$ cat config.mk
export PLATFORM = asap7
export DESIGN_NAME = roll_accumulator_flat
export DESIGN_NICKNAME = d
export VERILOG_FILES = /design/src/rtl/roll_pkg.sv /design/src/rtl/roll_accumulator_if.sv /design/src/rtl/roll_window_decode.sv /design/src/rtl/roll_accumulator.sv /design/src/flat_wrapper.sv
export SDC_FILE = /design/constraint.sdc
export NUM_CORES = 1
export LEC_CHECK = 0
export ABC_CLOCK_PERIOD_IN_PS = 650
export BUFFER_PORTS_ARGS = -buffer_cell BUFx2_ASAP7_75t_R
export CELL_PAD_IN_SITES_DETAIL_PLACEMENT = 0
export CELL_PAD_IN_SITES_GLOBAL_PLACEMENT = 1
export CORE_MARGIN = 0.75
export CORE_UTILIZATION = 47
export CORNER = WC
export DETAILED_ROUTE_END_ITERATION = 8
export PLACE_DENSITY = 0.93
export SETUP_SLACK_MARGIN = 40.0
export SYNTH_ARGS = -nofsm -noshare
export SYNTH_HDL_FRONTEND = slang
export SYNTH_HIERARCHICAL = 1
export SYNTH_MINIMUM_KEEP_SIZE = 0
export SYNTH_SLANG_ARGS = --single-unit
export TNS_END_PERCENT = 5
$ cat constraint.sdc
# times in ps, capacitances in fF
create_clock -name clk -period 650 [get_ports clk]
set_input_delay 130 -clock clk [delete_from_list [all_inputs] [get_ports clk]]
set_output_delay 130 -clock clk [all_outputs]
set_load 0.5 [all_outputs]
$ cat src/rtl/roll_pkg.sv
// Shared constants, FSM states and the prescaler-to-window decode for roll mode.
// The scaler imports the same decode so its bit-window thresholds always match N.
package roll_pkg;

    localparam int unsigned SAMPLE_W  = 12;
    localparam int unsigned ACC_W     = 42;
    localparam int unsigned PRE_SHIFT = 12;
    localparam int unsigned PRESC_W   = 16;
    localparam int unsigned MAX_WIN   = 65536;
    localparam int unsigned WIN_W     = PRESC_W + 1;
    localparam int unsigned LOG_W     = 5;

    typedef enum logic [0:0] {
        StIdle,
        StAccum
    } state_e;

    // log2 of the smallest power of two >= prescaler, never below 1 (N >= 2).
    // Scanning downward lets the smallest matching exponent win.
    function automatic logic [LOG_W-1:0] win_log2(input logic [PRESC_W-1:0] presc);
        logic [LOG_W-1:0] lg;
        lg = LOG_W'(PRESC_W);
        for (int k = PRESC_W; k >= 1; k--) begin
            if (WIN_W'(presc) <= (WIN_W'(1) << k)) begin
                lg = LOG_W'(k);
            end
        end
        return lg;
    endfunction

endpackage

$ cat src/rtl/roll_accumulator_if.sv
// Sample-stream input and window-sum output bundle of the roll-mode accumulator.
interface roll_accumulator_if;
    import roll_pkg::*;

    logic                enable;
    logic [PRESC_W-1:0]  prescaler;
    logic [SAMPLE_W-1:0] sample_in;
    logic                sample_valid;
    logic [ACC_W-1:0]    value;
    logic                value_valid;
    logic [WIN_W-1:0]    window_len;

    modport master (
        output enable, prescaler, sample_in, sample_valid,
        input  value, value_valid, window_len
    );

    modport slave (
        input  enable, prescaler, sample_in, sample_valid,
        output value, value_valid, window_len
    );

endinterface

$ cat src/rtl/roll_window_decode.sv
// Combinational prescaler -> {N, log2 N} decoder for the roll-mode window.
module roll_window_decode
    import roll_pkg::*;
(
    input  logic [PRESC_W-1:0] prescaler_i,
    output logic [WIN_W-1:0]   win_len_o,
    output logic [LOG_W-1:0]   win_log2_o
);

    always_comb begin
        win_log2_o = win_log2(prescaler_i);
        win_len_o  = WIN_W'(1) << win_log2_o;
    end

endmodule

$ cat src/rtl/roll_accumulator.sv
// Roll-mode decimating accumulator: sums N pre-shifted samples and strobes the
// completed window sum out for the scaler to narrow to a display sample.
module roll_accumulator
    import roll_pkg::*;
(
    input  logic               clk,
    input  logic               reset,
    roll_accumulator_if.slave  bus
);

    state_e               state_q, state_d;
    logic [ACC_W-1:0]     acc_q, acc_d;
    logic [PRESC_W-1:0]   cnt_q, cnt_d;
    logic [ACC_W-1:0]     value_q, value_d;
    logic                 value_valid_q, value_valid_d;
    logic [WIN_W-1:0]     window_len_q, window_len_d;
    logic [LOG_W-1:0]     win_log2_q, win_log2_d;

    logic [WIN_W-1:0]     dec_len;
    logic [LOG_W-1:0]     dec_log2;
    logic [ACC_W-1:0]     sample_ext;
    logic [ACC_W-1:0]     acc_sum;
    logic [PRESC_W-1:0]   last_idx;
    logic                 cnt_last;

    roll_window_decode u_decode (
        .prescaler_i (bus.prescaler),
        .win_len_o   (dec_len),
        .win_log2_o  (dec_log2)
    );

    always_comb begin
        sample_ext = ACC_W'(bus.sample_in) << PRE_SHIFT;
        acc_sum    = acc_q + sample_ext;
        // For N = 65536 the 16-bit shift wraps to 0, so last_idx becomes 16'hFFFF.
        last_idx   = (PRESC_W'(1) << win_log2_q) - PRESC_W'(1);
        cnt_last   = (cnt_q == last_idx);
    end

    always_comb begin
        state_d       = state_q;
        acc_d         = acc_q;
        cnt_d         = cnt_q;
        value_d       = value_q;
        value_valid_d = 1'b0;
        window_len_d  = window_len_q;
        win_log2_d    = win_log2_q;

        unique case (state_q)
            StIdle: begin
                acc_d = '0;
                cnt_d = '0;
                if (bus.enable) begin
                    window_len_d = dec_len;
                    win_log2_d   = dec_log2;
                    state_d      = StAccum;
                end
            end
            StAccum: begin
                if (!bus.enable) begin
                    acc_d   = '0;
                    cnt_d   = '0;
                    state_d = StIdle;
                end else if (bus.sample_valid) begin
                    if (cnt_last) begin
                        value_d       = acc_sum;
                        value_valid_d = 1'b1;
                        acc_d         = '0;
                        cnt_d         = '0;
                        window_len_d  = dec_len;
                        win_log2_d    = dec_log2;
                    end else begin
                        acc_d = acc_sum;
                        cnt_d = cnt_q + PRESC_W'(1);
                    end
                end
            end
            default: state_d = StIdle;
        endcase
    end

    always_ff @(posedge clk) begin
        if (reset) begin
            state_q       <= StIdle;
            acc_q         <= '0;
            cnt_q         <= '0;
            value_q       <= '0;
            value_valid_q <= 1'b0;
            window_len_q  <= WIN_W'(2);
            win_log2_q    <= LOG_W'(1);
        end else begin
            state_q       <= state_d;
            acc_q         <= acc_d;
            cnt_q         <= cnt_d;
            value_q       <= value_d;
            value_valid_q <= value_valid_d;
            window_len_q  <= window_len_d;
            win_log2_q    <= win_log2_d;
        end
    end

    assign bus.value       = value_q;
    assign bus.value_valid = value_valid_q;
    assign bus.window_len  = window_len_q;

endmodule
$ cat src/flat_wrapper.sv
// flat-port wrapper written by rule: the top's interface ports become plain ports
module roll_accumulator_flat import roll_pkg::*;
  (clk, reset, bus_enable, bus_prescaler, bus_sample_in, bus_sample_valid, bus_value, bus_value_valid, bus_window_len);
  roll_accumulator_if bus_i ();
  input  logic clk;
  input  logic reset;
  input wire logic [$bits(bus_i.enable)-1:0] bus_enable;
  input wire logic [$bits(bus_i.prescaler)-1:0] bus_prescaler;
  input wire logic [$bits(bus_i.sample_in)-1:0] bus_sample_in;
  input wire logic [$bits(bus_i.sample_valid)-1:0] bus_sample_valid;
  output wire logic [$bits(bus_i.value)-1:0] bus_value;
  output wire logic [$bits(bus_i.value_valid)-1:0] bus_value_valid;
  output wire logic [$bits(bus_i.window_len)-1:0] bus_window_len;
  assign bus_i.enable = bus_enable;
  assign bus_i.prescaler = bus_prescaler;
  assign bus_i.sample_in = bus_sample_in;
  assign bus_i.sample_valid = bus_sample_valid;
  assign bus_value = bus_i.value;
  assign bus_value_valid = bus_i.value_valid;
  assign bus_window_len = bus_i.window_len;
  roll_accumulator u_core (.clk(clk), .reset(reset), .bus(bus_i));
endmodule
==> flow_summary.ini, run 1 <==
[final_layout]
drive_above_1_share_pct = 39.05
antenna_cells = 0
num-nets-final = 950
fillers = 1190
stdcell_area_um2 = 112.3
fin_util_pct = 50.36
syn2layout_area_growth_pct = 5.451

[pwr]
p_clk_share_pct = 31.8
seq_power_share_pct = 51.2
comb_power_share_pct = 17.1
p_sw_share_pct = 28.32
p_total_w = 0.0002879
p_int_w = 0.0002049
power.switching_w = 0.00008151
leakage_nw = 1414
irDropWorstVdd_uv = 1211
powerDensity_nw_per_um2 = 2564

[sta]
setup_viol = 0
finalSetupTns_ps = 0
worst_clock_skew_ps = 8.908
hold_ws_ps = 72.87
fin_crit_sh_pct = 92.65
finalHoldViolCount = 0
worst_slew_pin_slew_ps = 211.4
max_freq_mhz = 1660
rsz0062_at_grt = yes
post-route-min-period_ps = 602.2
relSlewSlack_pct = 33.92
drv_slew = 0

[die]
die_h_um = 16.55
die_w_um = 16.55
ios = 92
start_util_pct = 47.76
die-area_um2 = 273.9
core_area_um2 = 222.9
core.rowCount = 55

[synth]
netlist_area_um2 = 106.5
syn-instance-count = 897
synth_seq_area_share_pct = 27.39
yosys-top-cells-area = DFFHQNx1 27%, BUFx2 6.0%, OA211x2 6.0%, OR3x1 5.6%, INVx1 4.4%
synth_largest_area_cell = DFFHQNx1
syn_area_per_cell_um2 = 0.1187
synthDistinctLibCells = 45
synth.ff_latch_count = 100
synth_ff_type = DFFHQNx1
yosysMostFrequentCell = INVx1
synth_commonest_cells = 107 x INVx1, 100 x DFFHQNx1, 88 x BUFx2, 68 x OR3x1, 55 x OA211x2
netlist.area_leader.share_pct = 27.39
async_flop_share_pct = 0
yosys_warnings = 34

[route]
viasPerCell = 7.673
wl_mm = 2.119
wl_per_cell_um = 2.053
ant_nets = 0
drc = 0
num_vias = 7919
drtIter0Drc = 238
first_pass_iters = 4

[clock_tree]
ctsRootBufferMaster = BUFx4
cts.sinks = 100
cts_tree = built
cts_max_level = 3
cts_made_buffers = 9
ctsHoldBuffers = 0
clock_path_buffers = 2
clkTransAtPathRegs_ps = 49
insertion_delay_ps = 101

[hold_path]
holdCritPathClass = input port to flop

[global_route]
m4_usage_pct = 2.499
grt_pass1_vias = 7146
grt_first_pass_wirelength_mm = 3.327
use_m2_pct = 21.50
track_usage_pct = 8.983
grt_overflow = 0
busiest_layer = M2
use_m3_pct = 17.38
grt_max_degree = 45

[critical_path]
critPathRequiredTime_ps = 749
worst_setup_path_start_kind = flop
cp_max_fo = 21
crit_path_end_kind = flop
worstSetupPathType = flop to flop
critPathArrivalTime_ps = 701

[place]
port_buffers = 79
hpwl_mm = 1.549
gp_congestion = 0.5434
dpl_cell_area_um2 = 108.8

[flow_run]
cap_violations = 0

[status]
status = finished, final reports clean
==> metal layers <==
layer  part of all wire [%]  wire [um]  vias to the layer above
M3                       47       1002                      460
M2                       40        857                     4273
M6                        0          0                        0
M5                      2.4         50                        0
M1                        -          -                     3126
M7                        0          0                        -
M4                      9.9        209                       60
==> path summary, 6_finish.rpt <==
| kind | startpoint | endpoint | slack, ps | cells after the start |
|---|---|---|---|---|
| setup / recovery | u_core/win_log2_q[1]$_SDFFE_PP0P_ | u_core/bus.window_len[0]$_SDFFE_PP0P_ | 48 | 9 |
| hold / removal | bus_enable | u_core/state_q$_SDFF_PP0_ | 73 | 2 |
| setup reg to reg | u_core/win_log2_q[1]$_SDFFE_PP0P_ | u_core/bus.window_len[0]$_SDFFE_PP0P_ | 48 | 9 |
| hold reg to reg | u_core/bus.value[22]$_SDFFE_PP0P_ | u_core/bus.value[22]$_SDFFE_PP0P_ | 85 | 1 |
==> metrics by stage <==
stage,worst slack (ps),std cells
6_report,47.75,1032
5_1_grt,34.80,1032
4_1_cts,32.00,1024
3_5_place_dp,18.71,1008
3_3_place_gp,20.47,1008
2_1_floorplan,33.70,908
==> flip-flops by register name (all words and copies together), names as in the netlist <==
signal	flops
u_core/cnt_q	16
u_core/acc_q	30
u_core/win_log2_q	5
u_core/bus.value	30
u_core/state_q	1
u_core/bus.window_len	17
u_core/bus.value_valid	1
==> cells by family (layout without fill, tap and decap cells) <==
kind of cell / count (synthesis) / after routing / share of synthesized area (%)
simple gates: 321 / 321 / 28.25
xor+xnor: 36 / 36 / 5.423
compound gates: 219 / 220 / 25.86
buf+inv: 218 / 231 / 12.80
fa+ha+maj: 1 / 1 / 0.1917
other cells: 2 / 13 / 0.08217
flops: 100 / 100 / 27.39
==> area by class of cell <==
cell class / instances / area [um^2] / area share (%)
Inverter: 108 / 4.753 / 4.234
Clock inverter: 6 / 1.239 / 1.104
Tie cell: 13 / 0.5686 / 0.5065
Clock buffer: 10 / 1.356 / 1.208
Timing Repair Buffer: 107 / 8.121 / 7.234
Sequential cell: 100 / 29.22 / 26.03
Multi-Input combinational cell: 578 / 63.80 / 56.83
Tap cell: 110 / 3.208 / 2.857
==> power by group through the flow <==
stage / sequential, W / clock (W) / combinational [W]
detailed placement: 0.000154 / 0 / 0.0000472
finish: 0.000147 / 0.0000914 / 0.0000491
CTS: 0.000148 / 0.0000919 / 0.0000473
global placement: 0.000154 / 0 / 0.0000470
floorplan: 0.000153 / 0 / 0.0000427
global route: 0.000148 / 0.0000964 / 0.0000515
==> cell usage in the layout (no fill, tap or decap), types with 13 or more instances in the layout <==
cell type  count
INVx1        106
BUFx2         97
DFFHQNx1      96
OR3x1         68
OA211x2       55
AND2x2        45
NAND2x1       40
NOR2x1        40
OR2x2         32
OA21x2        32
AND3x1        27
OAI21x1       23
XNOR2x2       22
AO21x1        21
OR4x1         20
AO32x1        19
AOI21x1       16
AND4x1        15
XOR2x2        14
TIELOx1       13
==> what timing repair did <==
action                     4_1_cts  5_1_grt
pin swaps                        0        2
gates cloned                     0        1
setup buffers                    0        7
hold endpoints to repair         0        0
gates resized for setup          2        3
setup endpoints to repair       32       46
==> worst max-delay path, stage by stage (launching register included) <==
cell and delay (ps):
DFFHQNx2 125, BUFx2 47, OR2x2 42, OAI21x1 28, XNOR2x2 61, OR5x1 79
OR4x1 75, AO21x1 40, BUFx4f 44, OA211x2 56
No activity file was read; power rests on OpenSTA's default activity.
==> run 2, diff against run 1 <==
--- a/config.mk
+++ b/config.mk
@@ -9,11 +9,12 @@
 export BUFFER_PORTS_ARGS = -buffer_cell BUFx2_ASAP7_75t_R
 export CELL_PAD_IN_SITES_DETAIL_PLACEMENT = 0
 export CELL_PAD_IN_SITES_GLOBAL_PLACEMENT = 1
-export CORE_MARGIN = 0.75
 export CORE_UTILIZATION = 47
 export CORNER = WC
 export DETAILED_ROUTE_END_ITERATION = 8
+export MAX_ROUTING_LAYER = M5
 export PLACE_DENSITY = 0.93
+export RECOVER_POWER = 100
 export SETUP_SLACK_MARGIN = 40.0
 export SYNTH_ARGS = -nofsm -noshare
 export SYNTH_HDL_FRONTEND = slang
==> flow_summary.ini, run 2 (synthesis results as in run 1) <==
[status]
status = complete, but fails checks
violations = slew limit

[critical_path]
crit_path_end_kind = flop
rr_endpoint = u_core/acc_q[37]$_SDFFE_PP0P_
worst_setup_path_start_kind = flop
cp_top_family = compound AO/OA/AOI/OAI gates
reg2reg_slack_ps = 42
worst-path-buf-inv = 3
critPathArrivalTime_ps = 684
critPathRequiredTime_ps = 727
cp_max_fo = 11
r2r_start = u_core/acc_q[12]$_SDFFE_PP0P_
worstSetupPathType = flop to flop
critPathMaxStageDelay_ps = 105
slowest_stage = DFFHQNx1
path_cells = INVx1, AND2x2, FAx1, INVx1, OA211x2, OA31x2, OA21x2, NOR2x1, BUFx2, OA21x2, AO221x1
r2r_cells = 11

[global_route]
grt_first_pass_wirelength_mm = 3.335
grt_overflow = 0
grt_pass1_vias = 7090
grt_max_degree = 45
track_usage_pct = 11.38

[final_layout]
seqCellArea_um2 = 29.20
syn2layout_area_growth_pct = 4.876
num-nets-final = 951
antenna_cells = 0
fillers = 1219
stdcell_area_um2 = 111.7
final_cell_mix = 107 x INVx1, 104 x BUFx2, 97 x DFFHQNx1
fin_util_pct = 50.09
final_common_cell = INVx1
multi_input_area_um2 = 63.58
drive_above_1_share_pct = 38.83

[route]
viasPerCell = 7.521
wl_per_cell_um = 2.036
first_pass_iters = 4
wl_mm = 2.101
num_vias = 7762
drc = 0
drtIter0Drc = 195
ant_nets = 0

[place]
port_buffers = 79
hpwl_mm = 1.558
post-place-ws_ps = 22.65
dpl_cell_area_um2 = 108.8
gp_congestion = 0.6026

[clock_tree]
cts_tree = built
cts.sinks = 100
ctsHoldBuffers = 0
ctsRootBufferMaster = BUFx4
cts_max_level = 3
clkTransAtPathRegs_ps = 46
cts_made_buffers = 9
clock_path_buffers = 2
insertion_delay_ps = 99

[flow_run]
cap_violations = 0

[die]
die_w_um = 17.05
core_area_um2 = 222.9
die_h_um = 17.05
start_util_pct = 47.76
ios = 92
die-area_um2 = 290.7
core.rowCount = 55

[sta]
finalSetupTns_ps = 0
relSlewSlack_pct = -7.676
post-route-min-period_ps = 607.7
worst_slew_pin_slew_ps = 344.6
max_freq_mhz = 1645
setup_slack_ps = 42.28
setup_viol = 0
fin_crit_sh_pct = 93.50
rsz0062_at_grt = yes
drv_slew = 34
worst_clock_skew_ps = 7.412
finalHoldViolCount = 0

[hold_path]
hold-path-endpoint = u_core/acc_q[21]$_SDFFE_PP0P_
holdCritPathClass = input port to flop
hp-start = bus_sample_valid
hold_path_depth = 3

[pwr]
leakage_nw = 1414
powerDensity_nw_per_um2 = 2627
irDropWorstVdd_uv = 965.2
p_total_w = 0.0002934
## run 2: cell count changes in the layout (fill, tap and decap cells not counted)
cell,delta
INVx3,-2
CKINVDCx6p67,-1
DFFHQNx2,-1
CKINVDCx5p33,-2
BUFx3,-2
BUFx2,+7
DFFHQNx1,+1
INVx2,-1
INVx1,+1
BUFx24,+1
OA31x2,-1
## run 2: tightest hold or removal path: cells and delay by family
| family | cells | cell delay [ps] |
|---|---|---|
| simple gates | 1 | 11 |
| compound gates | 1 | 32 |
| buf+inv | 1 | 28 |
## run 2: per-stage QoR
stage               cells  hold slack, ps
floorplan             908           82.36
global placement     1009           86.00
detailed placement   1009           85.50
CTS                  1027           71.55
global route         1032           67.92
finish               1032           74.54
## run 2: metal layers
metal | routed length, um | global-route usage [%]
M3 | 988 | 16.84
M6 | 0 | -
M4 | 193 | 2.452
M5 | 61 | 2.511
M7 | 0 | -
M2 | 858 | 20.88
## run 2: worst max-delay path by stage
stage                                       from                                endpoint  slack (ps)  cells after the start
4_1_cts        u_core/win_log2_q[3]$_SDFFE_PP0P_  u_core/bus.window_len[12]$_SDFFE_PP0P_          36                      8
6_report           u_core/acc_q[12]$_SDFFE_PP0P_           u_core/acc_q[37]$_SDFFE_PP0P_          42                     11
3_5_place_dp                    bus_sample_in[0]       u_core/bus.value[30]$_SDFFE_PP0P_          23                     11
2_1_floorplan                   bus_prescaler[0]  u_core/bus.window_len[10]$_SDFFE_PP0P_          34                      9
5_1_grt            u_core/acc_q[12]$_SDFFE_PP0P_           u_core/acc_q[37]$_SDFFE_PP0P_          24                     11
3_3_place_gp                    bus_prescaler[1]  u_core/bus.window_len[14]$_SDFFE_PP0P_          26                      9
## run 2: area by class of cell
cell class,count,area share [%]
clock buffers,14,1.841
repair buffers,109,7.339
well taps,110,2.873
flip-flops and latches,100,26.16
inverters,108,4.244
clock inverters,1,0.09141
tie cells,13,0.5093
multi-input cells,577,56.95
## run 2: timing repair
action / in CTS / in global routing
endpoints found under the setup margin: 39 / 37
setup buffers: 3 / 5
resized for setup: 2 / 1
## run 2: where the power goes
| part | switching (W) | internal, W | total, W |
|---|---|---|---|
| combinational | 0.0000252 | 0.0000231 | 0.0000494 |
| clock | 0.0000481 | 0.0000490 | 0.0000971 |
| sequential | 0.00000130 | 0.000145 | 0.000147 |
| total | 0.0000746 | 0.000217 | 0.000293 |
==> run 3, diff against run 2 <==
--- a/config.mk
+++ b/config.mk
@@ -9,6 +9,7 @@
 export BUFFER_PORTS_ARGS = -buffer_cell BUFx2_ASAP7_75t_R
 export CELL_PAD_IN_SITES_DETAIL_PLACEMENT = 0
 export CELL_PAD_IN_SITES_GLOBAL_PLACEMENT = 1
+export CORE_ASPECT_RATIO = 1.4
 export CORE_UTILIZATION = 47
 export CORNER = WC
 export DETAILED_ROUTE_END_ITERATION = 8
==> flow_summary.ini, run 3 (synthesis results as in run 1) <==
[final_layout]
fin_util_pct = 50.70
antenna_cells = 0
num-nets-final = 954
syn2layout_area_growth_pct = 6.067
fillers = 1173
stdcell_area_um2 = 112.9
final_cell_mix = 107 x INVx1, 104 x BUFx2, 100 x DFFHQNx1
multi_input_area_um2 = 63.80
seqCellArea_um2 = 29.16
drive_above_1_share_pct = 38.77
fin_cells = 1056
final_common_cell = INVx1

[sta]
rsz0062_at_grt = yes
fin_crit_sh_pct = 95.58
finalSetupTns_ps = 0
worst_clock_skew_ps = 8.995
post-route-min-period_ps = 621.3
worst_slew_pin_slew_ps = 211.1
finalHoldViolCount = 0
setup_viol = 0
relSlewSlack_pct = 34.02
hold_ws_ps = 73.36
drv_slew = 0
max_freq_mhz = 1610

[pwr]
comb_power_share_pct = 16.9
leakage_nw = 1422
p_clk_share_pct = 33.0
seq_power_share_pct = 50.1
p_sw_share_pct = 25.88
power.switching_w = 0.00007605
powerDensity_nw_per_um2 = 2603
irDropWorstVdd_uv = 1462
p_int_w = 0.0002164

[die]
die-area_um2 = 291.5
start_util_pct = 47.80
core_area_um2 = 222.7
die_w_um = 14.72
core.rowCount = 65
ios = 92
die_h_um = 19.81

[hold_path]
holdCritPathClass = input port to flop

[route]
wl_m3_mm = 1.152
num_vias = 7797
wl_per_cell_um = 2.056
wl_m2_um = 799
wl_mm = 2.171
ant_nets = 0
drc = 0
wl_m4_um = 157
first_pass_iters = 4
viasPerCell = 7.384
drtIter0Drc = 195

[clock_tree]
cts.sinks = 100
cts_made_buffers = 9
cts_tree = built
insertion_delay_ps = 100
clkTransAtPathRegs_ps = 49
ctsRootBufferMaster = BUFx4
clock_path_buffers = 2
cts_max_level = 3
ctsHoldBuffers = 0

[flow_run]
cap_violations = 0

[critical_path]
worst_setup_path_start_kind = flop
critPathArrivalTime_ps = 716
crit_path_end_kind = flop
critPathRequiredTime_ps = 745
worstSetupPathType = flop to flop
cp_max_fo = 11

[place]
dp.cells = 1029
hpwl_mm = 1.604
dpl_cell_area_um2 = 109.5
gp_congestion = 0.6313
port_buffers = 79

[global_route]
track_usage_pct = 11.56
grt_first_pass_wirelength_mm = 3.386
grt_pass1_vias = 7296
grt_overflow = 0
grt_max_degree = 45

[status]
status = finished, final reports clean
## run 3: changes by cell type in the layout (fill, tap and decap cells not counted), sizes merged
cell     change
CKINVDC      +1
BUF          +1
INV          +1
OA31         +1
## run 3: layout make-up
| cell class | instances | area share [%] |
|---|---|---|
| clock inverter | 3 | 0.4132 |
| clock buffer | 13 | 1.717 |
| tap | 130 | 3.357 |
| tie | 13 | 0.5036 |
| sequential | 100 | 25.82 |
| multi-input combinational | 578 | 56.50 |
| inverter | 108 | 4.196 |
| timing repair buffer | 111 | 7.489 |
## run 3: final timing paths
path / cells past startpoint / slack [ps] / end / from
worst min-delay path: 2 / 73 / u_core/state_q$_SDFF_PP0_ / bus_enable
worst max-delay path: 9 / 29 / u_core/cnt_q[15]$_SDFFE_PP0P_ / u_core/win_log2_q[2]$_SDFFE_PP0P_
worst max register to register: 9 / 29 / u_core/cnt_q[15]$_SDFFE_PP0P_ / u_core/win_log2_q[2]$_SDFFE_PP0P_
worst min register to register: 1 / 91 / u_core/bus.value[22]$_SDFFE_PP0P_ / u_core/bus.value[22]$_SDFFE_PP0P_
## run 3: power groups by stage
stage	clock network [W]	registers (W)	logic, W
global route	0.000102	0.000147	0.0000518
detailed placement	0	0.000154	0.0000473
global placement	0	0.000154	0.0000472
finish	0.0000970	0.000147	0.0000497
floorplan	0	0.000153	0.0000427
CTS	0.0000977	0.000147	0.0000485
## run 3: layer usage
| layer | global-route usage, % | share of wire [%] |
|---|---|---|
| M2 | 18.81 | 37 |
| M4 | 2.275 | 7.2 |
| M3 | 19.39 | 53 |
| M5 | 2.389 | 2.8 |
| M6 | - | 0 |
| M7 | - | 0 |
## run 3: worst max-delay path, stage by stage (launching register included)
cell,delay (ps)
DFFHQNx1,115
BUFx2,47
AND3x1,50
XOR2x2,51
OR3x1,45
OR5x1,88
OR4x1,76
AND3x1,46
BUFx2,56
AND2x2,41
## run 3: timing repair
item / CTS / global route
gates resized for setup: 1 / 7
setup buffers: 5 / 5
endpoints found under the setup margin: 27 / 50
endpoints found under the hold margin: 0 / 0
pin swaps: 2 / 3
cloned: 0 / 1
## run 3: per-stage QoR
stage               setup slack [ps]  total power [W]
detailed placement             19.80        0.0002011
CTS                            33.89        0.0002934
global route                   13.13        0.0003015
finish                         28.72        0.0002939
global placement               22.51        0.0002009
floorplan                      33.70        0.0001954
